[src/rtl/piso_frame_tx_pkg.sv]
// Shared types and helpers for the framed serial transmitter and its companions.
// Imported by the frame FSM and the bit timer.
package piso_frame_tx_pkg;

  typedef enum logic [1:0] {
    ST_IDLE  = 2'd0,
    ST_START = 2'd1,
    ST_DATA  = 2'd2,
    ST_STOP  = 2'd3
  } state_e;

  localparam logic START_BIT  = 1'b0;
  localparam logic STOP_BIT   = 1'b1;
  localparam logic IDLE_LEVEL = 1'b1;

  // Ceiling log2, usable in parameter and localparam expressions.
  function automatic int clog2(input int value);
    int result;
    int v;
    result = 0;
    v      = value - 1;
    while (v > 0) begin
      result = result + 1;
      v      = v >> 1;
    end
    return result;
  endfunction

endpackage

[src/rtl/piso_frame_tx_bit_timer.sv]
// Down-counter pacing one serial bit period: synchronous clear reloads it, and
// o_tick marks the last cycle of each period while enabled.
module piso_frame_tx_bit_timer
  import piso_frame_tx_pkg::*;
#(
  parameter int unsigned CLKS_PER_BIT = 4,
  parameter int unsigned CNT_W        = clog2(CLKS_PER_BIT + 1)
) (
  input  logic clk,
  input  logic rst_n,
  input  logic i_clear,
  input  logic i_en,
  output logic o_tick
);

  localparam logic [CNT_W-1:0] RELOAD = CNT_W'(CLKS_PER_BIT - 1);

  logic [CNT_W-1:0] r_count;

  // NOTE: sequential state uses non-blocking assignments so every flop samples
  // pre-edge values, regardless of block ordering in simulation.
  always_ff @(posedge clk or negedge rst_n) begin
    if (!rst_n) begin
      r_count <= '0;
    end else if (i_clear) begin
      r_count <= RELOAD;
    end else if (i_en) begin
      r_count <= (r_count == '0) ? RELOAD : r_count - 1'b1;
    end
  end

  // Tick deliberately ignores i_clear: the owner derives clear from the tick.
  assign o_tick = i_en && (r_count == '0);

endmodule

[src/rtl/piso_frame_tx.sv]
// Framed parallel-in/serial-out transmitter: start bit, WIDTH data bits LSB
// first, stop bit, each held CLKS_PER_BIT cycles on an idle-high line.
module piso_frame_tx
  import piso_frame_tx_pkg::*;
#(
  parameter int unsigned WIDTH        = 4,
  parameter int unsigned CLKS_PER_BIT = 4
) (
  input  logic             clk,
  input  logic             rst_n,
  input  logic             load_valid,
  output logic             load_ready,
  input  logic [WIDTH-1:0] load_data,
  output logic             ser_out,
  output logic             busy,
  output logic             done
);

  localparam int unsigned IDX_W = clog2(WIDTH + 1);
  localparam logic [IDX_W-1:0] LAST_IDX = IDX_W'(WIDTH - 1);

  state_e           r_state, w_state_next;
  logic [WIDTH-1:0] r_shift, w_shift_next;
  logic [IDX_W-1:0] r_idx, w_idx_next;
  logic             r_ser, w_ser_next;
  logic             r_done, w_done_next;
  logic             w_tick;
  logic             w_timer_clear;
  logic             w_accept;

  assign load_ready = (r_state == ST_IDLE);
  assign w_accept   = load_valid && load_ready;
  assign busy       = (r_state != ST_IDLE);
  assign ser_out    = r_ser;
  assign done       = r_done;

  piso_frame_tx_bit_timer #(
    .CLKS_PER_BIT(CLKS_PER_BIT)
  ) u_bit_timer (
    .clk    (clk),
    .rst_n  (rst_n),
    .i_clear(w_timer_clear),
    .i_en   (busy),
    .o_tick (w_tick)
  );

  // NOTE: every signal written here gets a default first, so no path through
  // the case statement can leave one unassigned and infer a latch.
  always_comb begin
    w_state_next = r_state;
    w_shift_next = r_shift;
    w_idx_next   = r_idx;
    w_done_next  = 1'b0;
    unique case (r_state)
      ST_IDLE: begin
        if (w_accept) begin
          w_shift_next = load_data;
          w_state_next = ST_START;
        end
      end
      ST_START: begin
        if (w_tick) w_state_next = ST_DATA;
      end
      ST_DATA: begin
        if (w_tick) begin
          w_shift_next = r_shift >> 1;
          if (r_idx == LAST_IDX) w_state_next = ST_STOP;
          else                   w_idx_next   = r_idx + 1'b1;
        end
      end
      ST_STOP: begin
        if (w_tick) begin
          w_state_next = ST_IDLE;
          w_done_next  = 1'b1;
        end
      end
      default: w_state_next = ST_IDLE;
    endcase

    w_timer_clear = (w_state_next != r_state);
    if (w_timer_clear) w_idx_next = '0;

    // The line level is registered, so it is chosen from the upcoming state.
    unique case (w_state_next)
      ST_START: w_ser_next = START_BIT;
      ST_DATA:  w_ser_next = w_shift_next[0];
      ST_STOP:  w_ser_next = STOP_BIT;
      default:  w_ser_next = IDLE_LEVEL;
    endcase
  end

  always_ff @(posedge clk or negedge rst_n) begin
    if (!rst_n) begin
      r_state <= ST_IDLE;
      r_shift <= '0;
      r_idx   <= '0;
      r_ser   <= IDLE_LEVEL;
      r_done  <= 1'b0;
    end else begin
      r_state <= w_state_next;
      r_shift <= w_shift_next;
      r_idx   <= w_idx_next;
      r_ser   <= w_ser_next;
      r_done  <= w_done_next;
    end
  end

endmodule

[config.mk]
export PLATFORM = asap7
export DESIGN_NAME = piso_frame_tx
export DESIGN_NICKNAME = d
export VERILOG_FILES = /design/src/rtl/piso_frame_tx_pkg.sv /design/src/rtl/piso_frame_tx_bit_timer.sv /design/src/rtl/piso_frame_tx.sv
export SDC_FILE = /design/constraint.sdc
export NUM_CORES = 1
export LEC_CHECK = 0
export ABC_AREA = 0
export ABC_CLOCK_PERIOD_IN_PS = 340
export BUFFER_PORTS_ARGS = -buffer_cell BUFx4_ASAP7_75t_R
export CAP_MARGIN = 20
export CORE_AREA = 2 2 6.9 7.1
export CORNER = WC
export CTS_BUF_LIST = BUFx4_ASAP7_75t_R BUFx8_ASAP7_75t_R BUFx16f_ASAP7_75t_R
export CTS_CLUSTER_SIZE = 20
export DETAILED_ROUTE_END_ITERATION = 10
export DIE_AREA = 0 0 8.9 9.1
export PLACE_DENSITY = 0.73
export RECOVER_POWER = 50
export SYNTH_ARGS = -nofsm -noshare
export SYNTH_HDL_FRONTEND = slang
export SYNTH_SLANG_ARGS = --single-unit
[constraint.sdc]
# times in ps, capacitances in fF
create_clock -name clk -period 340 [get_ports clk]
set_input_delay 51 -clock clk [delete_from_list [all_inputs] [get_ports clk]]
set_output_delay 51 -clock clk [all_outputs]
set_load 2 [all_outputs]
After elaboration in Yosys (flattened, before gate mapping)
Cells that the tools add are included.

Add/subtract/negate cells: 2. Eq/ne operators: 10. Reductions and logical operators: 11. Mux-type cells: 19.

Operators with widths (count): 2-to-1 mux 3 bit (7); 2-to-1 mux 2 bit (5); nonzero test 2 bit (5); 2-to-1 mux 4 bit (2); one-hot mux 2 bit (4 select lines) (1); one-hot mux 4 bit (2 select lines) (1); equality test 2 bit, second input constant (3); inequality test 2 x 1 -> 1 bit, second input constant (3); AND reduction 3 bit (2); equality test 2 x 1 -> 1 bit, second input constant (2); adder 3 x 1 -> 3 bit, second input constant (1); equality test 3 x 2 -> 1 bit, second input constant (1); logical NOT 3 bit (1); subtractor 3 x 1 -> 3 bit, second input constant (1); logical AND 1 bit (2); logical NOT 2 bit (1); 2-to-1 mux 1 bit (2); inequality test 2 bit (1); one-hot mux 1 bit (2 select lines) (1).

Input bits: 7. Word-level logic and storage cells: 49. Bits in registers: 14. Output and inout port bits: 4.

Longest topological paths before layout
Gate-level depths: netlist of run 1.

Depth in word-level cells: 7. Depth in mapped cells: 6. Mapped depth without buffers: 5.

Cells and area by module
Synthesis of run 1 repeated with hierarchy kept, for this count alone.

Cell total of the unflattened synthesis: 78. Area total of the unflattened synthesis: 11.824 sq um.

Modules (own cells, without submodules): piso_frame_tx (sequential area each 4.170 sq um, instances 1, area an instance 9.739 sq um, cells each 65); piso_frame_tx_bit_timer (sequential area each 1.137 sq um, instances 1, area an instance 2.085 sq um, cells each 13).

Worst setup path after synthesis of run 1
Ideal clock, no wire load.

Path type: reg2reg. Start point: register r_state[0]. End point: register r_idx[1]. Cell stages (with the launch flop): 7. Buffers on the path: 1. Arrival time: 315.6 ps. Slack: -8.8 ps. Data required time: 306.8 ps. Setup time: 33.2 ps. Period minus slack after synthesis: 348.8 ps. Cells stage by stage: DFFASRHQNx1 -> BUFx6f -> NAND2x2 -> INVx6 -> OR3x1 -> XOR2x2 -> AND2x4.

Longest elaborated chain between the ends: 7. Elaborated cells on any way between the ends: 19. Those cells by class: eq/ne: 5; mux: 7; reduce/logical: 7.

RTL lines: start: declaration (line piso_frame_tx.sv:22) `state_e r_state, w_state_next;`; start signal: assignment (line piso_frame_tx.sv:100) `r_state <= w_state_next;`; nonzero test 2 bit * (line piso_frame_tx.sv:33) `assign busy = (r_state != ST_IDLE);`; net busy (line piso_frame_tx.sv:15) `output logic busy,`; logical AND 1 bit * (line piso_frame_tx_bit_timer.sv:33) `assign o_tick = i_en && (r_count == '0);`; 2-to-1 mux 2 bit, on equally long branches (line piso_frame_tx.sv:72, piso_frame_tx.sv:62, piso_frame_tx.sv:65); one-hot mux 2 bit (4 select lines) (line piso_frame_tx.sv:54) `unique case (r_state)`; inequality test 2 bit (line piso_frame_tx.sv:80) `w_timer_clear = (w_state_next != r_state);`; inequality test 2 x 1 -> 1 bit (no line) / nonzero test 2 bit (equally long branches); AND reduction 3 bit (no line); end signal: assignment (line piso_frame_tx.sv:102) `r_idx <= w_idx_next;`; end: declaration (line piso_frame_tx.sv:24) `logic [IDX_W-1:0] r_idx, w_idx_next;`.

The timed path passes the listed nets; every way through them passes the cells marked *. A chain may end at the register's enable or synchronous reset.

Final worst setup path of run 1
Start point: register r_state[1]. End point: output port busy.

Longest elaborated chain between the ends: 1.

RTL lines (line): nonzero test 2 bit (piso_frame_tx.sv:33); end: declaration (piso_frame_tx.sv:15).

No other way between the ends.

==> results of run 1 <==
==> worst paths after layout <==
kind                               from    endpoint  slack (ps)  cells past startpoint
setup / recovery             r_state[1]        busy         -18                      3
hold / removal                    rst_n  r_shift[1]           8                      2
setup reg to reg             r_state[1]    r_idx[1]         -16                      6
hold reg to reg              r_shift[3]  r_shift[2]         105                      2
max in group asynchronous         rst_n     ser_out         274                      2
min in group clk           load_data[3]  r_shift[3]          23                      2
==> per-stage QoR <==
step / std cells / area, µm² / util (%) / setup slack [ps]
6_report: 158 / 16.2 / 69.5 / -17.9
5_1_grt: 158 / 16.2 / 69.5 / -24.8
4_1_cts: 157 / 16.1 / 68.9 / -17.0
3_5_place_dp: 147 / 14.8 / 63.2 / -15.2
3_3_place_gp: 147 / 14.8 / 63.2 / -13.9
2_1_floorplan: 90 / 12.0 / - / -3.57
==> registers in the layout, summed over array words and instances (netlist names) <==
signal,flops
u_bit_timer.r_count,3
done,1
ser_out,1
r_state,2
r_idx,3
r_shift,4
==> worst max-delay path, cell delays in order (launching register included) <==
cell and delay (ps):
DFFASRHQNx1_ASAP7_75t_R 114, NAND2x2_ASAP7_75t_R 43, BUFx3_ASAP7_75t_R 40, BUFx4_ASAP7_75t_R 39
==> logic make-up after synthesis <==
group                  count (synthesis)  synth area share (%)
other                                  1                 0.382
AO/OA/AOI/OAI                         15                  15.5
AND/OR/NAND/NOR                       31                  26.1
buffers and inverters                 13                  7.51
XOR/XNOR                               3                  4.20
flip-flops                            14                  46.3
==> Yosys cell counts (all sizes together) <==
cell type	instances
OAI21	3
NAND3	1
XOR2	1
AO21	5
OR3	4
INV	11
AOI21	1
OA21	2
TIEHI	1
OR4	1
OAI22	1
OR2	2
AND3	9
DFFASRHQN	14
AND4	2
OA221	1
BUF	2
NAND2	5
XNOR2	2
AO221	2
AND2	4
NOR2	3
==> report_power, final <==
| part | switching, mW | internal (mW) |
|---|---|---|
| registers | 0.0118 | 0.0561 |
| clock network | 0.0123 | 0.0201 |
| logic | 0.0659 | 0.0818 |
==> layer usage <==
layer,global-route usage (%),up-vias
M6,0,0
M3,7.13,40
M5,1.32,0
M7,0,-
M4,1.37,7
M1,-,334
M2,8.67,454
==> cell type report <==
class | instances | share of cell area [%]
flip-flops and latches | 14 | 32.7
repair buffers | 30 | 17.4
multi-input cells | 49 | 33.0
well taps | 36 | 6.46
inverters | 11 | 3.68
tie cells | 14 | 3.77
clock buffers | 4 | 2.96
==> repair_timing <==
action | in CTS | in global routing
pin swaps | 13 | 6
setup buffers | 6 | 1
resized for setup | 13 | 4
hold endpoints to repair | 14 | 0
hold buffers | 1 | 0
cloned | 0 | 0
setup endpoints to repair | 8 | 10
==> flow_summary_export.csv, run 1 <==
group,metric,value,unit
clocking,cts.htree.levels,1,
sta,final-setup-viol-count,7,
status,status,"finished, violations left",
finish,nFillCells,121,
detailed_routing,totalWireLength,228,µm
run,cap_violations,0,
yosys,synth_top_area_cell,"DFFASRHQNx1_ASAP7_75t_R",
clocking,cts_made_buffers,3,
critical_path,timing.critical_path.required,289,ps
clocking,clk-insertion-delay-late,70,ps
critical_path,cp_launch_type,"flop",
yosys,yosysUniqueCellTypes,27,
yosys,synth_top_area_share,46.3,%
detailed_routing,routed-wl-m3,110,µm
floorplanning,placementRows,18,
sta,max_slew_headroom,69.4,%
detailed_routing,antenna_left,0,
critical_path,endpoint_kind,"output port",
power,total_power,248,µW
yosys,synth_warnings,1,
global_route,first_pass_grt_wire_length,391,µm
power,vdd.ir_drop.worst,6.36,mV
placement,port-buffer-count,10,
yosys,syn-mean-instance-area,0.149,µm²
clocking,cts-root-to-sink-buffers,2,
sta,hold_ws,7.69,ps
detailed_routing,routedWlPerCell,1.44,µm
finish,multi_input_comb_area,5.37,µm²
critical_path,worst-setup-path-type,"reg2out",
floorplanning,placeableCoreArea,23.4,µm²
clocking,clock_tree.root_cell,"BUFx4_ASAP7_75t_R",
sta,rsz0062_at_grt,"true",
detailed_routing,m2_length,89,µm
sta,timing_worst_slew_pin_value,97.9,ps
clocking,worst_setup_hold_path_clk_slew,28,ps
yosys,ys_ff_latch,14,
floorplanning,die_x,8.90,µm
yosys,yosysSeqAreaShare,46.3,%
sta,fin_crit,358,ps
sta,fmaxAchievable,2790,MHz
finish,layout.cells.most_common_list,"14 x DFFASRHQNx1_ASAP7_75t_R, 14 x TIEHIx1_ASAP7_75t_R, 14 x BUFx2_ASAP7_75t_R",
yosys,synth_top_cells_by_area,"DFFASRHQNx1_ASAP7_75t_R 46%, AND3x1_ASAP7_75t_R 4.6%, AO21x1_ASAP7_75t_R 3.8%",
finish,insertedDiodeCount,0,
critical_path,timing.critical_path.arrival,307,ps
clocking,tritoncts,"built",
global_route,grt_util_all_layers,3.79,%
floorplanning,io_pins,11,
sta,final_hold_fails,0,
finish,final_layout_size_suffix_gt1_share,43.4,%
detailed_routing,via_per_inst,5.28,
sta,fin_ws,-17.9,ps
detailed_routing,drt_first_pass_iters,3,
sta,clock-skew-final,3.21,ps
placement,detailedPlacementHpwl,170,µm
detailed_routing,wl_m4,19,µm
sta,fin_setup_tns,-58.2,ps
power,total_leakage_power,169,nW
finish,regArea,5.31,µm²
placement,gp_congestion,0.502,
detailed_routing,dr_total_vias,835,
worst_hold_path,timing.hold.worst.class,"in2async",
sta,final_max_slew_viol_count,0,
detailed_routing,route.detailed.drc,0,
detailed_routing,initial_drt_markers,33,
floorplanning,floorplan.die.height,9.10,µm
finish,areaGrowthSynthToFinish,41.7,%
status,failed_checks,"negative setup slack",
yosys,netlist_instances,77,
global_route,grt_overflow,0,
finish,num-nets-final,130,
global_route,grt_start_max_net_pins,15,
critical_path,crit_fanout,4,
yosys,synth.cell_area,11.5,µm²
floorplanning,initial_core_utilization,49.1,%
floorplanning,die_area,81.0,µm²
clocking,tritoncts_num_sinks,14,
global_route,grt_pass1_vias,807,
power,power.density_cell_area,15300,nW/µm²
detailed_routing,highest-signal-layer,"M5",
sta,post-route-period-util,105,%
(Power assumes the default switching activity.)
==> run 2, diff against run 1 <==
TNS_END_PERCENT = 1   (was default)
==> flow_summary_export.csv, run 2 (synthesis results as in run 1) <==
group,metric,value,unit
status,status,"finished, violations left",
finish,areaGrowthSynthToFinish,39.2,%
placement,detailedPlacementHpwl,170,µm
critical_path,timing.critical_path.arrival,403,ps
floorplanning,die_x,8.90,µm
power,share_comb_of_total_power,58.7,%
power,power.switching,88.3,µW
power,netSwitchingFraction,36.3,%
critical_path,endpoint_kind,"flop",
floorplanning,die_area,81.0,µm²
global_route,grt_util_all_layers,3.81,%
detailed_routing,drt_first_pass_iters,3,
sta,fin_ws,-17.3,ps
run,cap_violations,0,
floorplanning,placeableCoreArea,23.4,µm²
clocking,clock_tree.root_cell,"BUFx4_ASAP7_75t_R",
detailed_routing,antenna_left,0,
finish,layout.cells.most_common_list,"14 x DFFASRHQNx1_ASAP7_75t_R, 14 x TIEHIx1_ASAP7_75t_R, 12 x BUFx2_ASAP7_75t_R",
floorplanning,initial_core_utilization,49.1,%
finish,max_flop_register,"r_shift",
detailed_routing,dr_total_vias,842,
detailed_routing,via_per_inst,5.40,
power,vdd.ir_drop.worst,6.32,mV
floorplanning,floorplan.die.height,9.10,µm
critical_path,cp_launch_type,"flop",
power,total_leakage_power,162,nW
critical_path,worstRegToRegCells,6,
global_route,grt_start_max_net_pins,15,
placement,gp_congestion,0.502,
detailed_routing,routedWlPerCell,1.44,µm
worst_hold_path,timing.hold.worst.class,"in2async",
finish,instances_no_fill,156,
finish,largest_reg_flops,4,
detailed_routing,totalWireLength,225,µm
finish,num-nets-final,128,
critical_path,crit_fanout,5,
global_route,first_pass_grt_wire_length,387,µm
sta,fin_crit,357,ps
floorplanning,placementRows,18,
sta,final-setup-viol-count,8,
finish,insertedDiodeCount,0,
critical_path,crit_path_top_delay_cell,"DFFASRHQNx1_ASAP7_75t_R",
sta,fin_setup_tns,-83.6,ps
clocking,tritoncts_num_sinks,14,
status,failed_checks,"negative setup slack",
sta,clock-skew-final,3.20,ps
floorplanning,io_pins,11,
detailed_routing,initial_drt_markers,25,
critical_path,worstPathCellList,"BUFx3 -> BUFx2 -> OA21x2 -> OA221x2 -> OAI22x1 -> OR4x1",
clocking,tritoncts,"built",
global_route,grt_overflow,0,
placement,placed_cells,147,
sta,post-route-period-util,105,%
sta,fmaxAchievable,2800,MHz
finish,final_layout_size_suffix_gt1_share,41.7,%
global_route,grt_pass1_vias,795,
sta,final_max_slew_viol_count,0,
finish,finalCoreUtilization,68.3,%
critical_path,timing.critical_path.required,385,ps
power,power.density_cell_area,15200,nW/µm²
clocking,clk-insertion-delay-late,71,ps
finish,biggestRegsByFlops,"r_shift x4, r_idx x3, u_bit_timer.r_count x3",
clocking,worst_setup_hold_path_clk_slew,28,ps
sta,max_slew_headroom,69.0,%
critical_path,worst-setup-path-type,"reg2reg",
power,cell_internal_pwr,154,µW
clocking,cts-root-to-sink-buffers,2,
detailed_routing,route.detailed.drc,0,
placement,port-buffer-count,10,
power,clock_power_share,13.4,%
clocking,cts.htree.levels,1,
clocking,cts_made_buffers,3,
critical_path,cp_slowest_stage_delay,112,ps
sta,hold_ws,7.28,ps
sta,timing_worst_slew_pin_value,99.3,ps
sta,final_hold_fails,0,
power,share_seq_of_total_power,27.9,%
sta,rsz0062_at_grt,"true",
## run 2: per-layer routing
layer | part of all wire, % | global-route usage (%) | routed length, µm
M2 | 38 | 8.63 | 86
M3 | 48 | 6.93 | 107
M4 | 10 | 1.67 | 23
M5 | 3.1 | 1.43 | 7
M6 | 0 | 0 | 0
M7 | 0 | 0 | 0
## run 2: area by class of cell
cell class	instances	area [µm²]
timing repair buffer	28	2.60
fill	126	7.41
tie	14	0.612
clock buffer	4	0.481
inverter	11	0.598
sequential	14	5.31
tap	36	1.05
multi-input combinational	49	5.31
## run 2: final timing paths
path	from	to	slack [ps]
min in group clk	load_data[3]	r_shift[3]	22
min	rst_n	r_shift[1]	7
max	r_state[0]	ser_out	-17
min reg2reg	r_shift[3]	r_shift[2]	105
max in group asynchronous	rst_n	ser_out	274
max reg2reg	r_state[0]	ser_out	-17
## run 2: critical path: cells and delay by family, from the launching register on
| kind | cells | cell delay (ps) |
|---|---|---|
| flops | 1 | 112 |
| compound gates | 3 | 109 |
| buf+inv | 2 | 81 |
| simple gates | 1 | 29 |
## run 2: repair_timing
action,CTS,global route
pin swaps,5,0
hold endpoints to repair,14,0
endpoints found under the setup margin,8,11
gates resized for setup,11,2
hold buffers,1,0
setup buffers,4,0
## run 2: through the flow
step	cell area (µm²)	setup slack (ps)	power [mW]
2_1_floorplan	12.0	-3.57	0.164
5_1_grt	16.0	-25.3	0.252
3_5_place_dp	14.8	-15.2	0.195
3_3_place_gp	14.8	-13.9	0.193
4_1_cts	16.0	-17.0	0.242
6_report	16.0	-17.3	0.243
## run 2: power by group through the flow
stage                     combinational (mW)  sequential [mW]  clock [mW]
final                                  0.142           0.0679      0.0325
after floorplan                       0.0974           0.0669           0
after global routing                   0.150           0.0690      0.0338
after CTS                              0.142           0.0678      0.0325
after detailed placement               0.123           0.0711           0
after global placement                 0.122           0.0705           0
==> run 3, diff against run 2 <==
RECOVER_POWER = 100   (was 50)
==> flow_summary_export.csv, run 3 (synthesis results as in run 1) <==
group,metric,value,unit
status,status,"finished, violations left",
status,failed_checks,"negative setup slack",
sta,fmaxAchievable,2800,MHz
power,power.density_cell_area,15200,nW/µm²
finish,areaGrowthSynthToFinish,39.1,%
floorplanning,placeableCoreArea,23.4,µm²
floorplanning,placementRows,18,
floorplanning,initial_core_utilization,49.1,%
placement,dp_worst_setup_slack,-15.2,ps
finish,num-nets-final,128,
sta,final_hold_fails,0,
sta,clock-skew-final,3.20,ps
detailed_routing,dr_total_vias,842,
critical_path,timing.critical_path.arrival,403,ps
sta,rsz0062_at_grt,"true",
finish,biggestRegsByFlops,"r_shift x4, r_idx x3, u_bit_timer.r_count x3",
sta,max_slew_headroom,69.0,%
sta,fin_crit,357,ps
critical_path,worst-setup-path-type,"reg2reg",
finish,largest_reg_flops,4,
global_route,grt_util_all_layers,3.81,%
sta,timing_worst_slew_pin_value,99.3,ps
floorplanning,io_pins,11,
detailed_routing,totalWireLength,225,µm
placement,port-buffer-count,10,
global_route,grt_pass1_vias,795,
sta,fin_ws,-17.3,ps
sta,final-setup-viol-count,8,
critical_path,worstRegToRegCells,6,
power,total_leakage_power,161,nW
critical_path,endpoint_kind,"flop",
detailed_routing,initial_drt_markers,25,
global_route,grt_overflow,0,
global_route,first_pass_grt_wire_length,387,µm
finish,finish.instance_area,15.9,µm²
critical_path,cp_launch_type,"flop",
detailed_routing,drt_first_pass_iters,3,
clocking,tritoncts,"built",
clocking,worst_setup_hold_path_clk_slew,28,ps
finish,layout.cells.most_common_list,"14 x DFFASRHQNx1_ASAP7_75t_R, 14 x TIEHIx1_ASAP7_75t_R, 13 x BUFx2_ASAP7_75t_R",
placement,placed_area,14.8,µm²
clocking,cts_made_buffers,3,
clocking,clock_tree.root_cell,"BUFx4_ASAP7_75t_R",
critical_path,crit_fanout,5,
critical_path,timing.critical_path.required,385,ps
sta,post-route-period-util,105,%
run,cap_violations,0,
floorplanning,die_area,81.0,µm²
critical_path,crit-reg2reg-capture,"ser_out",
global_route,grt_start_max_net_pins,15,
detailed_routing,route.detailed.drc,0,
finish,final_layout_size_suffix_gt1_share,41.7,%
sta,final_max_slew_viol_count,0,
power,total_power,242,µW
floorplanning,die_x,8.90,µm
floorplanning,floorplan.die.height,9.10,µm
critical_path,regToRegSetupSlack,-17,ps
clocking,cts-root-to-sink-buffers,2,
finish,max_flop_register,"r_shift",
critical_path,timing.rr.start,"r_state[0]",
worst_hold_path,timing.hold.worst.class,"in2async",
detailed_routing,routedWlPerCell,1.44,µm
detailed_routing,via_per_inst,5.40,
clocking,tritoncts_num_sinks,14,
clocking,clk-insertion-delay-late,71,ps
clocking,cts.htree.levels,1,
placement,gp_congestion,0.502,
placement,detailedPlacementHpwl,170,µm
power,vdd.ir_drop.worst,6.31,mV
finish,insertedDiodeCount,0,
detailed_routing,antenna_left,0,
[run 3: cell types whose count changed in the layout (fill, tap and decap cells not counted)]
cell	change
BUFx3_ASAP7_75t_R	-1
BUFx2_ASAP7_75t_R	+1
[run 3: what timing repair did]
item                                   CTS  global route
pin swaps                                5             0
gates resized for setup                 11             2
setup buffers                            4             0
setup endpoints to repair                8            11
hold buffers                             1             0
endpoints found under the hold margin   14             0
[run 3: routing by layer]
metal	vias to the layer above	GRT usage, %	routed length (µm)
M6	0	0	0
M3	46	6.93	107
M2	461	8.63	86
M7	-	0	0
M5	0	1.43	7
M4	5	1.67	23
M1	330	-	-
[run 3: layout make-up]
class                      count  area [µm²]
clock buffer                   4       0.481
fill                         127        7.42
inverter                      11       0.598
multi-input combinational     49        5.31
sequential                    14        5.31
tap                           36        1.05
tie                           14       0.612
timing repair buffer          28        2.58
[run 3: how the worst max path moves through the flow]
stage | startpoint | endpoint | slack [ps] | depth (start not counted)
2_1_floorplan | r_state[1] | r_idx[1] | -4 | 6
3_3_place_gp | r_state[1] | r_idx[0] | -14 | 5
3_5_place_dp | r_state[1] | r_idx[0] | -15 | 5
4_1_cts | r_state[1] | r_idx[1] | -17 | 6
5_1_grt | r_state[1] | r_idx[1] | -25 | 6
6_report | r_state[0] | ser_out | -17 | 6
[run 3: worst max-delay path: stages (launching register included)]
cell	delay [ps]
DFFASRHQNx1_ASAP7_75t_R	112
BUFx3_ASAP7_75t_R	47
BUFx2_ASAP7_75t_R	34
OA21x2_ASAP7_75t_R	28
OA221x2_ASAP7_75t_R	57
OAI22x1_ASAP7_75t_R	24
OR4x1_ASAP7_75t_R	29
[run 3: stage by stage]
stage	instances	hold slack (ps)	utilization [%]	TNS, ps
floorplan	90	8.16	-	-3.57
global placement	147	62.7	63.2	-17.1
detailed placement	147	62.9	63.2	-32.3
CTS	156	6.92	68.3	-78.2
global route	156	9.99	68.2	-157
finish	156	7.28	68.2	-83.6
[run 3: power by group]
part	switching [mW]	total (mW)	internal (mW)
clock network	0.0124	0.0325	0.0201
logic	0.0641	0.142	0.0777
registers	0.0117	0.0679	0.0561
total	0.0882	0.242	0.154
